<file path="config.mk">
export PLATFORM = asap7
export DESIGN_NAME = regfile_sb
export DESIGN_NICKNAME = d
export VERILOG_FILES = /design/src/rtl/regfile_sb.sv
export SDC_FILE = /design/constraint.sdc
export NUM_CORES = 1
export LEC_CHECK = 0
export BUFFER_PORTS_ARGS = -buffer_cell BUFx2_ASAP7_75t_R
export CAP_MARGIN = 25
export CORE_MARGIN = 3
export CORE_UTILIZATION = 60
export CORNER = BC
export DETAILED_ROUTE_END_ITERATION = 8
export PLACE_DENSITY = 0.9
export SYNTH_ARGS = -nofsm -noshare
export SYNTH_HDL_FRONTEND = slang
export SYNTH_SLANG_ARGS = --single-unit
</file>
<file path="constraint.sdc">
# times in ps, capacitances in fF
create_clock -name clk -period 310 [get_ports clk]
set_clock_uncertainty 20 [all_clocks]
set_input_delay 31 -clock clk [delete_from_list [all_inputs] [get_ports clk]]
set_output_delay 31 -clock clk [all_outputs]
set_load 2 [all_outputs]
</file>
<file path="src/rtl/regfile_sb.sv">
// regfile_sb: multi-port register file with a per-register busy scoreboard.
// r0 is hard-wired to zero and never busy. W1 (load/mem) has priority over
// W0 (ALU) when both write the same register. Reads are combinational and,
// when BYPASS=1, see same-cycle writeback data before it reaches the array.
module regfile_sb #(
   parameter int WIDTH   = 32,
   parameter int REGBITS = 3,
   parameter int NRD     = 2,
   parameter int BYPASS  = 1
) (
   input  logic                     clk,
   input  logic                     rst_n,
   input  logic [NRD*REGBITS-1:0]   ra_i,
   output logic [NRD*WIDTH-1:0]     rd_o,
   output logic [NRD-1:0]           rbusy_o,
   input  logic                     we0_i,
   input  logic [REGBITS-1:0]       wa0_i,
   input  logic [WIDTH-1:0]         wd0_i,
   input  logic                     we1_i,
   input  logic [REGBITS-1:0]       wa1_i,
   input  logic [WIDTH-1:0]         wd1_i,
   input  logic                     iss_i,
   input  logic [REGBITS-1:0]       iss_wa_i,
   output logic [(1<<REGBITS)-1:0]  busy_o,
   output logic                     wcoll_o
);

   localparam int NREG = 1 << REGBITS;

   logic [WIDTH-1:0]   regs_q [NREG];
   logic [WIDTH-1:0]   regs_d [NREG];
   logic [NREG-1:0]    busy_q;
   logic [NREG-1:0]    busy_d;
   logic               wcoll_q;
   logic               wcoll_d;

   // Writes that actually land in the array (r0 writes are dropped).
   logic               w0_live;
   logic               w1_live;

   // Per-read-port decode.
   logic [REGBITS-1:0] rd_addr [NRD];
   logic [NRD-1:0]     rd_hit0;
   logic [NRD-1:0]     rd_hit1;

   assign w0_live = we0_i && (wa0_i != '0);
   assign w1_live = we1_i && (wa1_i != '0);

   // Next array contents: W0 first, W1 afterwards so W1 wins an address tie.
   always_comb begin
      for (int r = 0; r < NREG; r++) begin
         regs_d[r] = regs_q[r];
      end
      if (w0_live) begin
         regs_d[wa0_i] = wd0_i;
      end
      if (w1_live) begin
         regs_d[wa1_i] = wd1_i;
      end
      regs_d[0] = '0;
   end

   // Scoreboard next state: a new reservation beats a completing write.
   always_comb begin
      busy_d = busy_q;
      for (int r = 1; r < NREG; r++) begin
         if (iss_i && (iss_wa_i == REGBITS'(r))) begin
            busy_d[r] = 1'b1;
         end else if ((w0_live && (wa0_i == REGBITS'(r))) ||
                      (w1_live && (wa1_i == REGBITS'(r)))) begin
            busy_d[r] = 1'b0;
         end
      end
      busy_d[0] = 1'b0;
   end

   // Collision flag: both writeback ports targeting the same nonzero register.
   always_comb begin
      wcoll_d = w0_live && w1_live && (wa0_i == wa1_i);
   end

   // State registers; reset clears data, scoreboard and flag.
   always_ff @(posedge clk or negedge rst_n) begin
      if (!rst_n) begin
         for (int r = 0; r < NREG; r++) begin
            regs_q[r] <= '0;
         end
         busy_q  <= '0;
         wcoll_q <= 1'b0;
      end else begin
         for (int r = 0; r < NREG; r++) begin
            regs_q[r] <= regs_d[r];
         end
         busy_q  <= busy_d;
         wcoll_q <= wcoll_d;
      end
   end

   // Read ports: address decode and match against live writes.
   always_comb begin
      rd_hit0 = '0;
      rd_hit1 = '0;
      for (int k = 0; k < NRD; k++) begin
         rd_addr[k] = ra_i[k*REGBITS +: REGBITS];
         rd_hit0[k] = w0_live && (wa0_i == rd_addr[k]);
         rd_hit1[k] = w1_live && (wa1_i == rd_addr[k]);
      end
   end

   // Read data and per-port stall; a forwarded write satisfies a pending source.
   always_comb begin
      rd_o    = '0;
      rbusy_o = '0;
      for (int k = 0; k < NRD; k++) begin
         if (rd_addr[k] == '0) begin
            rd_o[k*WIDTH +: WIDTH] = '0;
            rbusy_o[k]             = 1'b0;
         end else if ((BYPASS != 0) && rd_hit1[k]) begin
            rd_o[k*WIDTH +: WIDTH] = wd1_i;
            rbusy_o[k]             = 1'b0;
         end else if ((BYPASS != 0) && rd_hit0[k]) begin
            rd_o[k*WIDTH +: WIDTH] = wd0_i;
            rbusy_o[k]             = 1'b0;
         end else begin
            rd_o[k*WIDTH +: WIDTH] = regs_q[rd_addr[k]];
            rbusy_o[k]             = busy_q[rd_addr[k]];
         end
      end
   end

   assign busy_o  = busy_q;
   assign wcoll_o = wcoll_q;

endmodule
</file>
== After elaboration in Yosys (flattened, before gate mapping) ==
Index checks and enable logic that the tools add are counted.

* Order comparisons: 8
* Eq/ne operators: 26
* Mux-type cells: 44
* Bitwise logic cells: 4
* Reductions and logical operators: 49

{| class="wikitable"
|+ Operators by type and width
! cell !! number
|-
| $bwmux W256 || 2
|-
| $mux W32 || 12
|-
| $mux W256 || 1
|-
| $mux W224 || 1
|-
| $bmux W32 S3 || 2
|-
| $demux W32 S3 || 2
|-
| $eq A3 B3 Y1 const B || 12
|-
| $logic_and A1 B1 Y1 || 31
|-
| $mux W1 || 22
|-
| $eq A3 B2 Y1 const B || 6
|-
| $ge A4 B4 Y1 const B || 4
|-
| $not A3 Y4 || 4
|-
| $eq A3 B3 Y1 || 5
|-
| $reduce_bool A2 Y1 || 7
|-
| $eq A3 B1 Y1 const B || 3
|-
| $lt A3 B4 Y1 const B || 2
|-
| $lt A4 B1 Y1 const B || 2
|-
| $logic_or A1 B1 Y1 || 7
|-
| $bmux W1 S3 || 2
|-
| $logic_not A3 Y1 || 2
|-
| $reduce_bool A3 Y1 || 2
|}

* Flip-flop bits (word level): 232
* Logic and storage cells: 146

== Logic depth before layout (Yosys ltp) ==
Gate-level depths: netlist of the first run.

* Word-level depth: 9
* Gate-level depth with buffers: 8

== Worst setup path before layout of the first run ==
No wires, ideal clock.

* Path type: input-to-output
* Start point: input wa0_i[0]
* End point: output rd_o[10]
* Arrival time: 166.1 ps
* Required time: 259.0 ps
* Path slack: 92.9 ps
* Stages: 7
* Cell sequence: BUFx4f -> XNOR2x2 -> AND3x4 -> NAND2x2 -> BUFx2 -> OA211x2 -> OA22x2

* Longest elaborated chain between the ends: 6
* Elaborated cells on any way between the ends: 7

{| class="wikitable"
|+ RTL lines
! what !! line !! text
|-
| from (decl) || 17 || <nowiki>input logic [REGBITS-1:0] wa0_i,</nowiki>
|-
| $reduce_bool A3 Y1 || 46 || <nowiki>assign w0_live = we0_i && (wa0_i != '0);</nowiki>
|-
| $logic_and A1 B1 Y1 || 46 ||
|-
| $logic_and A1 B1 Y1 (*) || 105 || <nowiki>rd_hit0[k] = w0_live && (wa0_i == rd_addr[k]);</nowiki>
|-
| $mux W32 (*) || 121 || <nowiki>end else if ((BYPASS != 0) && rd_hit0[k]) begin</nowiki>
|-
| $mux W32 (*) || 118 || <nowiki>end else if ((BYPASS != 0) && rd_hit1[k]) begin</nowiki>
|-
| $mux W32 (*) || 115 || <nowiki>if (rd_addr[k] == '0) begin</nowiki>
|-
| to (decl) || 14 || <nowiki>output logic [NRD*WIDTH-1:0] rd_o,</nowiki>
|}

Every way passes the cells marked *; elsewhere a longest branch is shown, timed or not.

== Final worst setup path of the first run ==
* Start point: input ra_i[4]
* End point: output rd_o[37]

* Longest elaborated chain between the ends: 7
* Elaborated cells on any way between the ends: 12

{| class="wikitable"
|+ RTL lines
! what !! line !! text
|-
| from (decl) || 13 || <nowiki>input logic [NRD*REGBITS-1:0] ra_i,</nowiki>
|-
| $not A3 Y4 (not written as such) || 125 || <nowiki>rd_o[k*WIDTH +: WIDTH] = regs_q[rd_addr[k]];</nowiki>
|-
| $bmux W32 S3 || 125 ||
|-
| $mux W32 (not written as such) (2 in a row) || 125 ||
|-
| $mux W32 || 121 ||
|-
| $mux W32 || 118 ||
|-
| $mux W32 (*) || 115 ||
|}

Every way passes the cells marked *; elsewhere a longest branch is shown, timed or not. The select of a mux whose other input is x is not followed.

==> flow_summary_export.csv, run 1 <==
group,metric,value,unit
run_status,status,"finished with violations",
run_status,violations,"setup timing",
sta,min_period_over_period,1.03,
worst_setup_path,crit_slowest_cell,"AND2x2",
die,rows,77,
synthesis,syn_inst,2109,
pwr,p_sw,1.53,mW
layout,postLayoutCellArea,317,um2
worst_setup_path,cp_max_fo,83,
worst_setup_path,start_kind,"input port",
sta,hold_viol_final,0,
hold_path,hold_path_class,"in -> reg",
clock_network,cts_buffer_depth,3,
clock_network,cts_root_buf,"BUFx4",
pwr,power,4.48,mW
pwr,clockPowerShare,0.239,
global_route,first_global_vias,22900,
die,start_util,0.614,
pwr,p_int,2.95,mW
clock_network,clock_latency,79,ps
placement,pre_cts_ws,31.9,ps
clock_network,numCtsBuffers,28,
route,via_per_inst,8.94,
pwr,powerDensity,14200,nW/um2
pwr,vdd_drop_max,6.46,mV
global_route,grt.total_usage,0.140,
sta,fmax,3140,MHz
synthesis,async_reset_ff_frac,1.00,
worst_setup_path,path_cells,"BUFx3, BUFx6f, AND2x2, AO21x1, AOI22x1, AND3x1, OA22x2, BUFx2",
worst_setup_path,worstSetupEndpointType,"primary output",
clock_network,post_cts.repair.setup_buffers,0,
route,wl,9.06,mm
worst_setup_path,cp_top_family,"simple AND/OR/NAND/NOR gates",
synthesis,synth.yosys.seq_area_share,0.326,
sta,tightest_slew,297,ps
synthesis,ys_ff_latch,232,
die,io_pins,159,
route,detail_route.first_pass.iterations,5,
placement,gp_congestion,0.633,
die,die_x,27.2,um
clock_network,clk_pin_slew,13,ps
worst_setup_path,critical_path_depth,8,
sta,setup_slack,-8.06,ps
sta,finalCriticalPeriod,318,ps
die,coreArea,439,um2
clock_network,cts_max_level,1,
worst_setup_path,critical_path_class,"in -> out",
worst_setup_path,cp_data_required_time,259,ps
pwr,combinationalPowerShare,0.411,
layout,finalNonFillerCells,2875,
placement,io_buffers,157,
placement,dpl.cell_count,2488,
synthesis,ys_types,35,
pwr,switching_share,0.341,
synthesis,avgSynthCellArea,0.128,um2
worst_setup_path,worstPathArrival,267,ps
clock_network,cts_tree,"done",
global_route,grt_overflow,0,
die,die_h,27.2,um
sta,setup_viol,3,
placement,dpl_cell_area,284,um2
sta,slew_headroom,0.0716,
route,drtIter0Drc,974,
hold_path,whs_path_depth,7,
layout,antenna_cells,0,
global_route,grt_max_degree,85,
pwr,power.leakage,171,nW
global_route,grt_pass1_wl,13.1,mm
route,drc,0,
placement,dp_hpwl,5.43,mm
sta,rsz0062_at_grt,"no",
pwr,pwr-share-seq,0.351,
clock_network,cts.sinks,232,
route,routedWlPerCell,3.15,um
sta,setup_tns,-15.9,ps
flow_run,maxCapViolCount,0,
sta,slew_violations,0,
worst_setup_path,critical-path-max-stage-delay,42,ps
synthesis,syn-cell-area,269,um2
worst_setup_path,rr_worst_depth,5,
synthesis,synth_ff_type,"DFFASRHQNx1",
route,num_vias,25700,
die,dieArea,739,um2
layout,areaGrowthSynthToFinish,17.5,%
layout,drive_gt1_frac,0.424,
worst_setup_path,cp_num_buf_inv,3,
route,antenna_left,0,
layout,final_nets,2788,
synthesis,yosysWarnings,1,
==> synthesized netlist by cell type, drive strengths merged (8+ instances only) <==
cell type  instances  area [um2]
AND3              63        5.74
NOR2              34        2.97
AO33              18        2.62
NAND2            332        29.2
AO21             159        13.9
AOI22             39        5.69
OR3               32        2.80
BUF              236        19.7
AO32              12        1.40
AOI21            191        22.3
OA211            301        35.1
AND2             100        9.10
AND4               8       0.816
INV              189        8.44
XNOR2              9        1.44
OA22              39        5.69
OA21              40        4.08
DFFASRHQN        232        87.9
AO221             55        8.02
==> cell type report <==
class	count	area, um2
Multi-Input combinational cell	1450	153
Clock buffer	44	7.46
Timing Repair Buffer	570	44.4
Tap cell	154	4.49
Sequential cell	232	87.9
Tie cell	233	10.2
Fill cell	1917	122
Inverter	189	8.44
Clock inverter	3	0.219
==> worst register-to-register path: cells and delay by family, from the launching register on <==
| family | cells | stage delay [ps] |
|---|---|---|
| AND/OR/NAND/NOR | 1 | 20 |
| AO/OA/AOI/OAI | 2 | 41 |
| buffers and inverters | 2 | 20 |
| flip-flops | 1 | 49 |
==> final timing paths <==
| check | startpoint | to | slack [ps] |
|---|---|---|---|
| min reg2reg | regs_q[189] | regs_q[189] | 34 |
| max | ra_i[4] | rd_o[37] | -8 |
| min | wd0_i[24] | regs_q[24] | 2 |
| max reg2reg | regs_q[19] | regs_q[19] | 148 |
| max in group asynchronous | rst_n | regs_q[141] | 168 |
| min in group asynchronous | rst_n | regs_q[183] | 9 |
==> flip-flops by register name (all words and copies together), names as in the netlist <==
register / count
busy_o: 7
wcoll_o: 1
regs_q: 224
==> power by group through the flow <==
stage,sequential [mW],combinational (mW),clock [mW]
2_1_floorplan,1.54,1.38,0
3_3_place_gp,1.57,1.61,0
3_5_place_dp,1.58,1.64,0
4_1_cts,1.56,1.80,1.05
5_1_grt,1.58,1.89,1.09
6_report,1.57,1.84,1.07
==> layer usage <==
layer	wire, um	global-route usage
M3	4240	0.284
M5	557	0.0471
M4	2160	0.0693
M2	2080	0.283
M7	5	0.000682
M6	16	0
==> cells in the final DEF, fill, tap and decap left out, drive strengths merged <==
| cell | instances |
|---|---|
| AO33 | 18 |
| TIELO | 1 |
| OR2 | 4 |
| XOR2 | 6 |
| TIEHI | 232 |
| AOI22 | 39 |
| AO21 | 159 |
| OR4 | 7 |
| NOR2 | 34 |
| AND4 | 8 |
| AO32 | 12 |
| AND2 | 100 |
| OA22 | 39 |
| OA211 | 301 |
| NAND2 | 332 |
| AO221 | 55 |
| DFFASRHQN | 232 |
| INV | 192 |
| AND3 | 63 |
| XNOR2 | 9 |
| AOI21 | 191 |
| OA21 | 40 |
| OR3 | 32 |
| BUF | 614 |
| OA33 | 1 |
==> kinds of logic after synthesis <==
kind of cell,Yosys count,share of synthesized area
AO/OA/AOI/OAI,855,0.367
XOR/XNOR,15,0.00904
buffers and inverters,425,0.104
flip-flops,232,0.326
other,2,0.000325
AND/OR/NAND/NOR,580,0.193
==> what timing repair did <==
item                      CTS  global route
gates resized for setup     0             0
hold endpoints to repair  464             3
hold buffers              337             3
==> metrics by stage <==
stage,hold WS [ps],util
2_1_floorplan,-5.90,-
3_3_place_gp,29.2,0.647
3_5_place_dp,27.8,0.647
4_1_cts,0.324,0.721
5_1_grt,0.511,0.721
6_report,1.66,0.721
No activity file was read; power rests on OpenSTA's default activity.
==> run 2: changes to the inputs <==
--- a/config.mk
+++ b/config.mk
@@ -12,6 +12,7 @@
 export CORNER = BC
 export DETAILED_ROUTE_END_ITERATION = 8
 export PLACE_DENSITY = 0.9
+export RECOVER_POWER = 100
 export SYNTH_ARGS = -nofsm -noshare
 export SYNTH_HDL_FRONTEND = slang
 export SYNTH_SLANG_ARGS = --single-unit
==> run 2 against run 1 <==
Effect of this change:
- the run ends with slew limit, setup timing unresolved
- routed wire length is essentially flat
- final cell count did not move
- non-clock buffer count unchanged
- worst hold slack improved by 0.98 ps
- utilization decreased by 0.28 points
- design area shrank 0.38%
- worst setup slack lost 6.1 ps
- largest power group unchanged
- total power is essentially flat
- sequential power hardly changed
- via count about the same
==> flow_summary_export.csv, run 2 (same netlist as run 1, synthesis figures left out) <==
group,metric,value,unit
run_status,status,"finished with violations",
run_status,violations,"slew limit, setup timing",
worst_setup_path,critical_path_class,"in -> out",
sta,fmax,3080,MHz
die,dieArea,739,um2
die,coreArea,439,um2
worst_setup_path,rr_worst_depth,5,
worst_setup_path,critical-path-max-stage-delay,44,ps
sta,slew_violations,39,
sta,rsz0062_at_grt,"no",
sta,setup_slack,-14.2,ps
worst_setup_path,r2r_slack,147,ps
sta,hold_viol_final,0,
clock_network,cts_max_level,1,
worst_setup_path,r2r_start,"regs_q[19]",
sta,slew_headroom,-0.0354,
sta,setup_viol,9,
clock_network,cts-resized-gates,0,
pwr,p_int,2.95,mW
layout,multi_input_area,153,um2
die,io_pins,159,
clock_network,cts_root_buf,"BUFx4",
die,rows,77,
layout,mostFrequentLayoutCell,"BUFx2",
worst_setup_path,regToRegEndpoint,"regs_q[19]",
clock_network,numCtsBuffers,28,
placement,dp_hpwl,5.43,mm
layout,areaGrowthSynthToFinish,17.0,%
pwr,combinationalPowerShare,0.410,
placement,io_buffers,157,
pwr,powerDensity,14200,nW/um2
pwr,power.leakage,169,nW
pwr,p_sw,1.53,mW
hold_path,hold_path_class,"in -> reg",
sta,tightest_slew,331,ps
worst_setup_path,worstPathArrival,273,ps
clock_network,clk_pin_slew,13,ps
worst_setup_path,cp_num_buf_inv,3,
worst_setup_path,cp_top_family,"simple AND/OR/NAND/NOR gates",
route,num_vias,25700,
worst_setup_path,cp_max_fo,83,
sta,finalCriticalPeriod,324,ps
route,routedWlPerCell,3.15,um
global_route,grt_pass1_wl,13.1,mm
placement,gp_congestion,0.633,
die,start_util,0.614,
layout,drive_gt1_frac,0.423,
route,wl,9.06,mm
die,die_h,27.2,um
clock_network,cts.sinks,232,
worst_setup_path,crit_slowest_cell,"AND2x2",
worst_setup_path,start_kind,"input port",
die,die_x,27.2,um
hold_path,worstHoldStart,"wd0_i[11]",
clock_network,post_cts.repair.setup_buffers,0,
pwr,vdd_drop_max,6.43,mV
clock_network,cts_tree,"done",
clock_network,cts_buffer_depth,3,
sta,min_period_over_period,1.05,
hold_path,whs_path_depth,7,
global_route,grt_max_degree,85,
layout,top_register,"regs_q",
route,antenna_left,0,
global_route,first_global_vias,22900,
layout,fin_util,0.718,
flow_run,maxCapViolCount,0,
route,drc,0,
layout,seqCellArea,87.9,um2
layout,mostFrequentLayoutCells,"511 x BUFx2, 329 x NAND2x1, 301 x OA211x2",
global_route,grt_overflow,0,
pwr,pwr-share-seq,0.351,
clock_network,ctsHoldBuffers,337,
layout,antenna_cells,0,
layout,final_nets,2788,
pwr,switching_share,0.341,
hold_path,whs_endpoint,"regs_q[11]",
worst_setup_path,path_cells,"BUFx3, BUFx6f, AND2x2, AO21x1, AOI22x1, AND3x1, OA22x2, BUFx2",
layout,fillers,1938,
route,drtIter0Drc,999,
route,detail_route.first_pass.iterations,5,
route,via_per_inst,8.94,
global_route,grt.total_usage,0.140,
clock_network,clock_latency,78,ps
worst_setup_path,worstSetupEndpointType,"primary output",
layout,largest_register_ffs,224,
worst_setup_path,cp_data_required_time,259,ps
pwr,clockPowerShare,0.239,
placement,pre_cts_ws,31.9,ps
==> run 2: cell types whose count changed in the layout (fill, tap and decap cells not counted) <==
cell	change
BUFx24	-1
AND2x4	-3
INVx2	-1
AND2x2	+3
AND4x1	+1
AND4x2	-1
BUFx6f	-4
INVx1	+1
AND3x4	-2
BUFx2	+13
AND3x1	+2
BUFx3	-8
==> run 2: layout make-up <==
type,count,area share
multi-input cells,1450,0.485
flip-flops and latches,232,0.279
repair buffers,570,0.138
tie cells,233,0.0323
inverters,189,0.0267
clock buffers,44,0.0237
well taps,154,0.0142
clock inverters,3,0.000694
==> run 2: through the flow <==
step / power, mW / area, um2 / std cells / hold slack, ps / TNS [ps]
finish: 4.48 / 315 / 2875 / 2.64 / -59.2
global route: 4.56 / 315 / 2875 / 0.511 / 0
floorplan: 2.92 / 280 / 2340 / -5.90 / 0
global placement: 3.18 / 284 / 2488 / 29.2 / 0
CTS: 4.41 / 316 / 2872 / 0.324 / 0
detailed placement: 3.21 / 284 / 2488 / 27.8 / 0
==> run 2: how the worst max path moves through the flow <==
stage / start / endpoint / slack [ps] / cells after the start
after floorplan: wa0_i[0] / rd_o[10] / 93 / 7
after global placement: ra_i[3] / rd_o[56] / 29 / 8
after detailed placement: ra_i[3] / rd_o[56] / 32 / 8
after CTS: regs_q[147] / rd_o[51] / 21 / 6
after global routing: ra_i[4] / rd_o[37] / 3 / 8
final: ra_i[4] / rd_o[37] / -14 / 8
==> run 2: power groups by stage <==
stage	clock network, mW	logic (mW)	registers [mW]
2_1_floorplan	0	1.38	1.54
3_3_place_gp	0	1.61	1.57
3_5_place_dp	0	1.64	1.58
4_1_cts	1.05	1.80	1.56
5_1_grt	1.09	1.89	1.58
6_report	1.07	1.83	1.57
==> run 2: worst min-delay path, cell delays in order <==
cell	delay (ps)
BUFx2	10
BUFx2	17
NAND2x1	11
OA211x2	17
INVx1	5
OA21x2	11
BUFx2	12
==> run 2: routing by layer <==
metal | vias to the layer above | GRT usage | share of wire | wire length [um]
M7 | - | 0.000682 | 0.00055 | 5
M6 | 2 | 0 | 0.0019 | 17
M5 | 24 | 0.0471 | 0.059 | 536
M4 | 555 | 0.0693 | 0.24 | 2180
M3 | 3617 | 0.284 | 0.47 | 4250
M2 | 13100 | 0.283 | 0.23 | 2070
M1 | 8418 | - | - | -
==> run 3: changes to the inputs <==
--- a/config.mk
+++ b/config.mk
@@ -13,6 +13,7 @@
 export DETAILED_ROUTE_END_ITERATION = 8
 export PLACE_DENSITY = 0.9
 export RECOVER_POWER = 100
+export SETUP_SLACK_MARGIN = 20.0
 export SYNTH_ARGS = -nofsm -noshare
 export SYNTH_HDL_FRONTEND = slang
 export SYNTH_SLANG_ARGS = --single-unit
==> constraint.sdc (replaced) <==
# times in ps, capacitances in fF
create_clock -name clk -period 345 [get_ports clk]
set_clock_uncertainty 20 [all_clocks]
set_input_delay 34.5 -clock clk [delete_from_list [all_inputs] [get_ports clk]]
set_output_delay 34.5 -clock clk [all_outputs]
set_load 2 [all_outputs]
==> run 3 against run 2 <==
Effect of this change:
- routed wire length down 1.0%
- register-to-register slack better by 35 ps
- clock-buffer cell count up 2
- worst hold slack worse by 2.3 ps
- the flow now finishes without violations
==> flow_summary_export.csv, run 3 (same netlist as run 1, synthesis figures left out) <==
group,metric,value,unit
run_status,status,"finished, final reports clean",
route,drc,0,
die,start_util,0.614,
layout,seqCellArea,87.9,um2
sta,tightest_slew,247,ps
sta,setup_viol,0,
die,die_h,27.2,um
layout,multi_input_area,153,um2
clock_network,clock_latency,83,ps
layout,mostFrequentLayoutCell,"BUFx2",
pwr,power.leakage,164,nW
route,drtIter0Drc,1124,
route,routedWlPerCell,3.18,um
route,wirelength_m2,2.04,mm
die,dieArea,739,um2
route,detail_route.first_pass.iterations,5,
die,rows,77,
placement,dpl_cell_area,283,um2
layout,top_register,"regs_q",
die,coreArea,439,um2
route,num_vias,25400,
clock_network,cts_buffer_depth,3,
global_route,grt_max_degree,66,
clock_network,cts_root_buf,"BUFx4",
clock_network,cts_max_level,1,
route,via_per_inst,9.04,
worst_setup_path,worstPathArrival,272,ps
placement,gp_congestion,0.628,
placement,dp_hpwl,5.31,mm
global_route,first_global_vias,22400,
worst_setup_path,cp_data_required_time,291,ps
route,wl,8.96,mm
sta,rsz0062_at_grt,"no",
route,route.m3.wl,4.22,mm
layout,postLayoutCellArea,310,um2
route,antenna_left,0,
placement,io_buffers,157,
layout,antenna_cells,0,
route,top_layer,"M7",
sta,slew_headroom,0.229,
global_route,grt_overflow,0,
worst_setup_path,start_kind,"input port",
hold_path,hold_path_class,"in -> reg",
worst_setup_path,worstSetupEndpointType,"primary output",
clock_network,cts_tree,"done",
global_route,grt.total_usage,0.138,
layout,final_nets,2729,
clock_network,numCtsBuffers,28,
worst_setup_path,cp_max_fo,55,
die,die_x,27.2,um
layout,mostFrequentLayoutCells,"479 x BUFx2, 329 x NAND2x1, 301 x OA211x2",
clock_network,clk_pin_slew,13,ps
sta,min_period_over_period,0.946,
pwr,vdd_drop_max,4.79,mV
clock_network,cts.sinks,232,
route,m4RoutedLength,2.14,mm
sta,hold_viol_final,0,
layout,areaGrowthSynthToFinish,15.0,%
flow_run,maxCapViolCount,0,
sta,slew_violations,0,
sta,setup_tns,0,ps
layout,largest_register_ffs,224,
clock_network,post_cts.repair.setup_buffers,0,
layout,drive_gt1_frac,0.408,
global_route,grt_pass1_wl,12.9,mm
worst_setup_path,critical_path_class,"in -> out",
pwr,powerDensity,12800,nW/um2
layout,fillers,2024,
die,io_pins,159,
sta,fmax,3060,MHz
sta,finalCriticalPeriod,326,ps
[run 3: critical path: stages]
cell	delay [ps]
BUFx3	16
BUFx2	75
AND2x2	32
AO21x1	15
AOI22x1	8
OA211x2	30
OA22x2	20
BUFx2	17
[run 3: per-layer routing]
layer / up-vias / track usage
M7: - / 0.000379
M6: 2 / 0
M5: 21 / 0.0507
M4: 618 / 0.0657
M3: 3626 / 0.277
M2: 12900 / 0.282
M1: 8301 / -
[run 3: worst paths after layout]
kind / start / end / slack (ps) / depth (start not counted)
worst min register to register: regs_q[140] / regs_q[140] / 34 / 2
worst min-delay path: wd0_i[15] / regs_q[15] / 0.4 / 7
worst max register to register: regs_q[19] / regs_q[19] / 182 / 5
worst max-delay path: ra_i[4] / rd_o[51] / 19 / 8
max in group asynchronous: rst_n / regs_q[195] / 188 / 7
min in group asynchronous: rst_n / regs_q[126] / 29 / 6
[run 3: through the flow]
step           setup slack (ps)  cells  utilization  total power, mW  hold slack, ps
4_1_cts                    46.2   2813        0.709             3.92         0.00240
3_5_place_dp               48.1   2475        0.644             2.88            30.0
3_3_place_gp               48.3   2475        0.644             2.85            29.0
5_1_grt                    17.3   2815        0.706             4.05          0.0353
2_1_floorplan               121   2340            -             2.62           -2.40
6_report                   18.7   2815        0.706             3.98           0.383
[run 3: layout make-up]
type	instances	share of cell area
Timing Repair Buffer	511	0.124
Inverter	189	0.0271
Tap cell	154	0.0145
Clock buffer	46	0.0240
Multi-Input combinational cell	1450	0.494
Tie cell	233	0.0329
Sequential cell	232	0.284
[run 3: timing repair]
item / CTS / global route
hold buffers: 292 / 2
gates resized for setup: 0 / 0
hold endpoints to repair: 308 / 2
[run 3: where the power goes]
| part | internal (mW) | switching [mW] |
|---|---|---|
| Sequential | 1.21 | 0.202 |
| Combinational | 0.860 | 0.762 |
| Clock | 0.554 | 0.388 |
| Total | 2.62 | 1.35 |
